$ cat src/rtl/fb_pkg.sv
// ---------------------------------------------------------------------------
// fb_pkg
// Shared definitions for the framebuffer scheduler: the scheduler state
// encoding and the default geometry of the framebuffer and of one scan line.
// No ports; imported by fb_fetch_pipe and fb_scheduler.
// ---------------------------------------------------------------------------
package fb_pkg;

   localparam int FB_ADDR_W         = 15;
   localparam int FB_DATA_W         = 16;
   localparam int FB_WORDS_PER_LINE = 160;
   localparam int FB_WORDS          = 19200;

   typedef enum logic [1:0] {
      IDLE  = 2'd0,
      FETCH = 2'd1,
      DRAIN = 2'd2
   } fb_state_e;

endpackage

$ cat src/rtl/fb_fetch_pipe.sv
// ---------------------------------------------------------------------------
// fb_fetch_pipe
// One-cycle delay from "read issued to the framebuffer" to "line buffer
// write", matching the RAM read latency. Runs independently of the
// scheduler state so the last word of a line still lands after the FSM
// has left FETCH.
// Ports:
//   clk_i, reset_i  : clock, asynchronous active-high reset
//   issue_i         : a framebuffer read is issued this cycle
//   issue_idx_i     : word index within the line of that read
//   lb_we_o         : line buffer write strobe (one cycle after issue)
//   lb_addr_o       : line buffer word index (0 when not writing)
//   lb_done_o       : high with the write of the last word of the line
// ---------------------------------------------------------------------------
module fb_fetch_pipe
   import fb_pkg::*;
#(
   parameter int WORDS_PER_LINE = FB_WORDS_PER_LINE
) (
   input  logic       clk_i,
   input  logic       reset_i,
   input  logic       issue_i,
   input  logic [7:0] issue_idx_i,
   output logic       lb_we_o,
   output logic [7:0] lb_addr_o,
   output logic       lb_done_o
);

   localparam logic [7:0] LAST_IDX = 8'(WORDS_PER_LINE - 1);

   logic       valid_q, valid_d;
   logic [7:0] idx_q, idx_d;
   logic       done_q, done_d;

   // Next pipe contents; the index is forced to 0 when nothing is issued so
   // the line buffer address reads 0 while idle.
   always_comb begin
      valid_d = issue_i;
      idx_d   = issue_i ? issue_idx_i : 8'd0;
      done_d  = issue_i && (issue_idx_i == LAST_IDX);
   end

   // Pipe register; reset drops any word still in flight.
   always_ff @(posedge clk_i or posedge reset_i) begin
      if (reset_i) begin
         valid_q <= 1'b0;
         idx_q   <= 8'd0;
         done_q  <= 1'b0;
      end else begin
         valid_q <= valid_d;
         idx_q   <= idx_d;
         done_q  <= done_d;
      end
   end

   assign lb_we_o   = valid_q;
   assign lb_addr_o = idx_q;
   assign lb_done_o = done_q;

endmodule

$ cat src/rtl/fb_scheduler.sv
// ---------------------------------------------------------------------------
// fb_scheduler
// Arbitrates a single-port framebuffer RAM between display line prefetch
// (always wins) and a pixel writer. Each line_start_i pulse copies one line
// of WORDS_PER_LINE words into the scan-out line buffer; frame_start_i
// rewinds the line base to 0.
// Ports:
//   clk_i, reset_i        : pixel clock, asynchronous active-high reset
//   frame_start_i         : rewind base address to 0
//   line_start_i          : request prefetch of the next line
//   wr_req_i/addr/data    : writer request, held until wr_ack_o
//   wr_ack_o              : write performed this cycle
//   mem_en/we/addr/wdata  : RAM port (combinational from state and inputs)
//   mem_rdata_i           : RAM read data, one cycle after the read
//   lb_we/addr/data/done  : line buffer write port
//   busy_o                : a burst or its drain cycle is in progress
//   underrun_o            : line_start_i arrived while still fetching
// Optional build macro FB_SCHEDULER_STATS_EN adds underrun_cnt_o[7:0], a
// saturating underrun counter cleared by reset and frame_start_i.
// ---------------------------------------------------------------------------
module fb_scheduler
   import fb_pkg::*;
#(
   parameter int ADDR_W         = FB_ADDR_W,
   parameter int DATA_W         = FB_DATA_W,
   parameter int WORDS_PER_LINE = FB_WORDS_PER_LINE,
   parameter int FB_WORDS       = fb_pkg::FB_WORDS
) (
   input  logic              clk_i,
   input  logic              reset_i,
   input  logic              frame_start_i,
   input  logic              line_start_i,
   input  logic              wr_req_i,
   input  logic [ADDR_W-1:0] wr_addr_i,
   input  logic [DATA_W-1:0] wr_data_i,
   output logic              wr_ack_o,
   output logic              mem_en_o,
   output logic              mem_we_o,
   output logic [ADDR_W-1:0] mem_addr_o,
   output logic [DATA_W-1:0] mem_wdata_o,
   input  logic [DATA_W-1:0] mem_rdata_i,
   output logic              lb_we_o,
   output logic [7:0]        lb_addr_o,
   output logic [DATA_W-1:0] lb_data_o,
   output logic              lb_done_o,
   output logic              busy_o,
   output logic              underrun_o
`ifdef FB_SCHEDULER_STATS_EN
   ,
   output logic [7:0]        underrun_cnt_o
`endif
);

   localparam logic [7:0]      LAST_IDX   = 8'(WORDS_PER_LINE - 1);
   localparam logic [ADDR_W:0] LINE_STEP  = (ADDR_W+1)'(WORDS_PER_LINE);
   localparam logic [ADDR_W:0] WRAP_LIMIT = (ADDR_W+1)'(FB_WORDS);

   fb_state_e         state_q, state_d;
   logic [7:0]        ptr_q, ptr_d;
   logic [ADDR_W-1:0] base_q, base_d;
   logic [ADDR_W-1:0] burst_base_q, burst_base_d;
   logic              supp_q, supp_d;
   logic [ADDR_W:0]   base_sum;
   logic              issue;

   // One extra bit so the wrap compare cannot overflow.
   assign base_sum = {1'b0, base_q} + LINE_STEP;

   // Next state, RAM port and writer handshake. The burst keeps its own
   // start address so a frame_start_i mid-burst can rewind base_q at once
   // without disturbing the addresses still being issued; supp_q remembers
   // that rewind so the end-of-burst increment is skipped.
   always_comb begin
      state_d      = state_q;
      ptr_d        = ptr_q;
      base_d       = frame_start_i ? '0 : base_q;
      burst_base_d = burst_base_q;
      supp_d       = supp_q;
      issue        = 1'b0;
      mem_en_o     = 1'b0;
      mem_we_o     = 1'b0;
      mem_addr_o   = '0;
      mem_wdata_o  = '0;
      wr_ack_o     = 1'b0;
      underrun_o   = 1'b0;

      case (state_q)
         IDLE, DRAIN: begin
            if (line_start_i) begin
               state_d      = FETCH;
               ptr_d        = 8'd0;
               supp_d       = 1'b0;
               burst_base_d = frame_start_i ? '0 : base_q;
            end else begin
               state_d = IDLE;
               if (wr_req_i && !reset_i) begin
                  mem_en_o    = 1'b1;
                  mem_we_o    = 1'b1;
                  mem_addr_o  = wr_addr_i;
                  mem_wdata_o = wr_data_i;
                  wr_ack_o    = 1'b1;
               end
            end
         end
         FETCH: begin
            issue      = 1'b1;
            mem_en_o   = 1'b1;
            mem_addr_o = burst_base_q + ADDR_W'(ptr_q);
            underrun_o = line_start_i;
            if (frame_start_i) begin
               supp_d = 1'b1;
            end
            if (ptr_q == LAST_IDX) begin
               state_d = DRAIN;
               ptr_d   = 8'd0;
               if (!frame_start_i && !supp_q) begin
                  base_d = (base_sum >= WRAP_LIMIT) ? '0 : base_sum[ADDR_W-1:0];
               end
            end else begin
               ptr_d = ptr_q + 8'd1;
            end
         end
         default: state_d = IDLE;
      endcase
   end

   // Scheduler registers.
   always_ff @(posedge clk_i or posedge reset_i) begin
      if (reset_i) begin
         state_q      <= IDLE;
         ptr_q        <= 8'd0;
         base_q       <= '0;
         burst_base_q <= '0;
         supp_q       <= 1'b0;
      end else begin
         state_q      <= state_d;
         ptr_q        <= ptr_d;
         base_q       <= base_d;
         burst_base_q <= burst_base_d;
         supp_q       <= supp_d;
      end
   end

   assign busy_o    = (state_q != IDLE);
   assign lb_data_o = mem_rdata_i;

   fb_fetch_pipe #(
      .WORDS_PER_LINE (WORDS_PER_LINE)
   ) u_pipe (
      .clk_i       (clk_i),
      .reset_i     (reset_i),
      .issue_i     (issue),
      .issue_idx_i (ptr_q),
      .lb_we_o     (lb_we_o),
      .lb_addr_o   (lb_addr_o),
      .lb_done_o   (lb_done_o)
   );

`ifdef FB_SCHEDULER_STATS_EN
   logic [7:0] underrun_cnt_q, underrun_cnt_d;

   // Saturating underrun count; a frame start clears it even if an
   // underrun happens in the same cycle.
   always_comb begin
      underrun_cnt_d = underrun_cnt_q;
      if (frame_start_i) begin
         underrun_cnt_d = 8'd0;
      end else if (underrun_o && (underrun_cnt_q != 8'hFF)) begin
         underrun_cnt_d = underrun_cnt_q + 8'd1;
      end
   end

   // Underrun counter register.
   always_ff @(posedge clk_i or posedge reset_i) begin
      if (reset_i) begin
         underrun_cnt_q <= 8'd0;
      end else begin
         underrun_cnt_q <= underrun_cnt_d;
      end
   end

   assign underrun_cnt_o = underrun_cnt_q;
`endif

endmodule

$ cat config.mk
export PLATFORM = ihp-sg13g2
export DESIGN_NAME = fb_scheduler
export DESIGN_NICKNAME = d
export VERILOG_FILES = /design/src/rtl/fb_pkg.sv /design/src/rtl/fb_fetch_pipe.sv /design/src/rtl/fb_scheduler.sv
export SDC_FILE = /design/constraint.sdc
export NUM_CORES = 1
export LEC_CHECK = 0
export BUFFER_PORTS_ARGS = -buffer_cell sg13g2_buf_2
export CAP_MARGIN = 20
export CORE_MARGIN = 24
export CORE_UTILIZATION = 50
export DETAILED_ROUTE_END_ITERATION = 12
export PLACE_DENSITY = 0.76
export RECOVER_POWER = 25
export SYNTH_ARGS = -nofsm -noshare
export SYNTH_HDL_FRONTEND = slang
export SYNTH_SLANG_ARGS = --single-unit
export TNS_END_PERCENT = 1
$ cat constraint.sdc
create_clock -name clk_i -period 3.8 [get_ports clk_i]
set_clock_uncertainty 0.2 [all_clocks]
set_input_delay 0.57 -clock clk_i [delete_from_list [all_inputs] [get_ports clk_i]]
set_output_delay 0.57 -clock clk_i [all_outputs]
set_load 0.02 [all_outputs]
==> results.md <==
- Status: finished, final reports clean
- Wire length on Metal2: 5937 um
- Switching part of the total: 0.1393
- Synth Instances: 382
- Cts hold-fix bufs: 0
- Worst EP required: 3.03 ns
- Top-count cell post-synth: dfrbpq_1
- Worst min-delay path class: reg2reg
- Commonest register cell after synthesis: dfrbpq_1
- Fin Setup TNS: 0 ns
- R2r startpoint: ptr_q[0]$_DFFE_PP0P_
- Worst hold start: base_q[3]$_DFFE_PP0P_
- Worst VDD drop: 2205 uV
- Largest family of logic cells by synthesized area: simple AND/OR/NAND/NOR gates
- CP Launch Type: flop
- Compound-gate portion of the synthesized area: 0.1558
- DR vias/cell: 5.862
- Num ports: 114
- Worst R2R Path Depth: 8
- FF+latch count, synth: 51
- Hold path cells: 2
- RSZ-0062 raised after global routing: false
- Fmax achieved: 369.8 MHz
- Post-synthesis average cell area: 14.44 um2
- Post-synthesis xor/xnor area fraction: 0.04473
- Final wirelength: 10,750 um
- Endpoints failing setup: 0
- Worst-skew pair later-pin latency: 0.24 ns
- Leak Pwr: 296.5 nW
- Diode count: 0
- Comb pwr share: 0.035
- DRT Pass-1 Iters: 5
- CTS root buffer: buf_4
- Routed via count: 2,755
- Layout overhead on the synthesized area: 13.94%
- Final period demand of the worst path: 2.704 ns
- Final Slew Violations: 0
- Clk pwr share: 0.216
- Antenna violations before repair: 0
- Post-CTS Resized: 0
- Global-route wire length before repair: 17,240 um
- Metal4 Wirelength: 234 um
- Num rows: 27
- RR Endpoint: base_q[12]$_DFF_PP0_
- # nets final: 519
- P_int: 0.8194 mW
- Hpwl dp: 8817 um
- GR Overflow Total: 0
- Simple-Gate Fraction of Synth Area: 0.2641
- Register-to-register setup slack: 1.83 ns
- Sequential share of the synthesized area: 0.4528
- Post-DR wirelength/cell: 22.88 um
- CP Data Arrival Time: 1.93 ns
- Post-synth top area share: 0.4528
- Share of layout cells above drive strength 1: 0.1787
- Final Cycle Share: 0.7117
- Crit end category: output port
- Post-CTS Setup Inserts: 0
- Post-Place Setup Slack: 1.191 ns
- Worst Slack Setup Final: 1.096 ns
- Mux cell area share after synthesis: 0
- Final Util: 0.5887
- Hold_ws: 0.08323 ns
- Slew HR: 0.8310
- Post-route ant nets: 0
- Initial Util: 0.5166
- Main area contributors after synthesis: dfrbpq_1 45%, o21ai_1 7.4%, and2_1 5.9%
- Syn_nets: 434
- Vias in the first global route: 2,745
- Clk sinks: 51
- Max-cap violation count: 0
- Pwr/cell area: 151.5 nW/um2
- Tap cells: 0
- Area of the die: 23,420 um2
- Synth cell count leaders: 51 x dfrbpq_1, 45 x o21ai_1, 41 x nand2_1
- Post-route cell area: 6287 um2
- Final RePlAce weighted congestion: 0.6059
- DR top layer: Metal4
- DRC viols: 0
- Metal3 WL: 4580 um
- CORE AREA: 10,680 um2
- Worst slew pin tran: 0.4237 ns
- CTS tree: built
- Yosys warnings: 1
- Maximum buffer depth of the clock tree: 2
- Netlist Area Pre-Place: 5518 um2
- Die width: 153.1 um
- Sequential Power Share: 0.749
- Area post-placement: 6151 um2
- Switching Power: 0.1326 mW
- Max-fanout violation count: 0
- Crit Path Category: reg2out
- Synth cell types: 31
- Pin count of the biggest net entering global routing: 9
- Initial drt markers: 139
- Fillers: 630
- H-Tree Level Count: 3
- Yosys top cell by area: dfrbpq_1
- Die H: 153.1 um
- Hold Vio Cnt, Final: 0
- End of the worst hold path: base_q[3]$_DFFE_PP0P_
- Clock transition at path regs: 0.05 ns
- Cts bufs inserted: 9
- Port bufs: 81
- Critical Path Fanout Max: 8
- Total track usage: 0.06307
[final cells by class]
cell class	count	area [um2]	share of cell area
sequential	51	2498	0.3974
timing repair buffer	114	952.6	0.1515
clock buffer	9	130.6	0.02078
clock inverter	5	27.22	0.004329
inverter	21	114.3	0.01818
multi-input combinational	270	2564	0.4078
[cells in the final DEF (no fill, tap or decap), types with 2 or more instances in the layout]
cell	instances
nor2_1	24
a21oi_1	25
buf_4	9
inv_1	26
xor2_1	3
nand3_1	13
nand3b_1	5
nand4_1	3
dfrbpq_1	51
a21o_1	6
a22oi_1	11
nand2b_1	16
or2_1	4
buf_2	69
nand2_1	41
xnor2_1	14
o21ai_1	45
or4_1	3
nor3_1	9
nor4_1	2
and2_1	36
buf_1	45
or4_2	2
[power by group through the flow]
stage,logic (mW),clock network [mW],registers [mW]
2_1_floorplan,0.0238,0,0.723
3_3_place_gp,0.0335,0,0.723
3_5_place_dp,0.0341,0,0.723
4_1_cts,0.0343,0.210,0.713
5_1_grt,0.0367,0.234,0.712
6_report,0.0334,0.205,0.713
[per-layer routing]
layer	up-vias	global-route usage
Metal1	1479	-
Metal2	1226	0.1622
Metal3	50	0.09730
Metal4	0	0.0001929
Metal5	-	0
[metrics by stage]
step | cells | power [mW]
floorplan | 382 | 0.7468
global placement | 456 | 0.7564
detailed placement | 456 | 0.7571
CTS | 470 | 0.9571
global route | 470 | 0.9826
finish | 470 | 0.9523
[cell families after synthesis]
| family | count (synthesis) |
|---|---|
| simple gates | 164 |
| buf+inv | 61 |
| xor+xnor | 17 |
| flops | 51 |
| compound gates | 89 |
[critical path, stage by stage, from the launching register on]
cell and delay, ns:
dfrbpq_1 0.26, a21oi_1 0.10, a221oi_1 0.11, o21ai_1 0.30
nor3_1 0.13, nor4_2 0.26, buf_1 0.21, or4_2 0.14
nand3_1 0.08, buf_2 0.11
[worst max-delay path by stage]
stage / startpoint / end / slack, ns
4_1_cts: ptr_q[1]$_DFFE_PP0P_ / mem_addr_o[12] / 1.08
6_report: ptr_q[1]$_DFFE_PP0P_ / mem_addr_o[12] / 1.10
2_1_floorplan: ptr_q[0]$_DFFE_PP0P_ / mem_addr_o[9] / 1.68
3_5_place_dp: line_start_i / mem_addr_o[14] / 1.19
3_3_place_gp: line_start_i / mem_addr_o[14] / 1.27
5_1_grt: ptr_q[1]$_DFFE_PP0P_ / mem_addr_o[12] / 0.85
[sequential cells by signal, indices dropped and copies added (netlist names)]
| name | flops |
|---|---|
| base_q | 15 |
| burst_base_q | 15 |
| ptr_q | 8 |
| u_pipe.lb_addr_o | 8 |
| state_q | 2 |
| supp_q | 1 |
| u_pipe.lb_done_o | 1 |
| u_pipe.lb_we_o | 1 |
No activity file was read; power rests on OpenSTA's default activity.
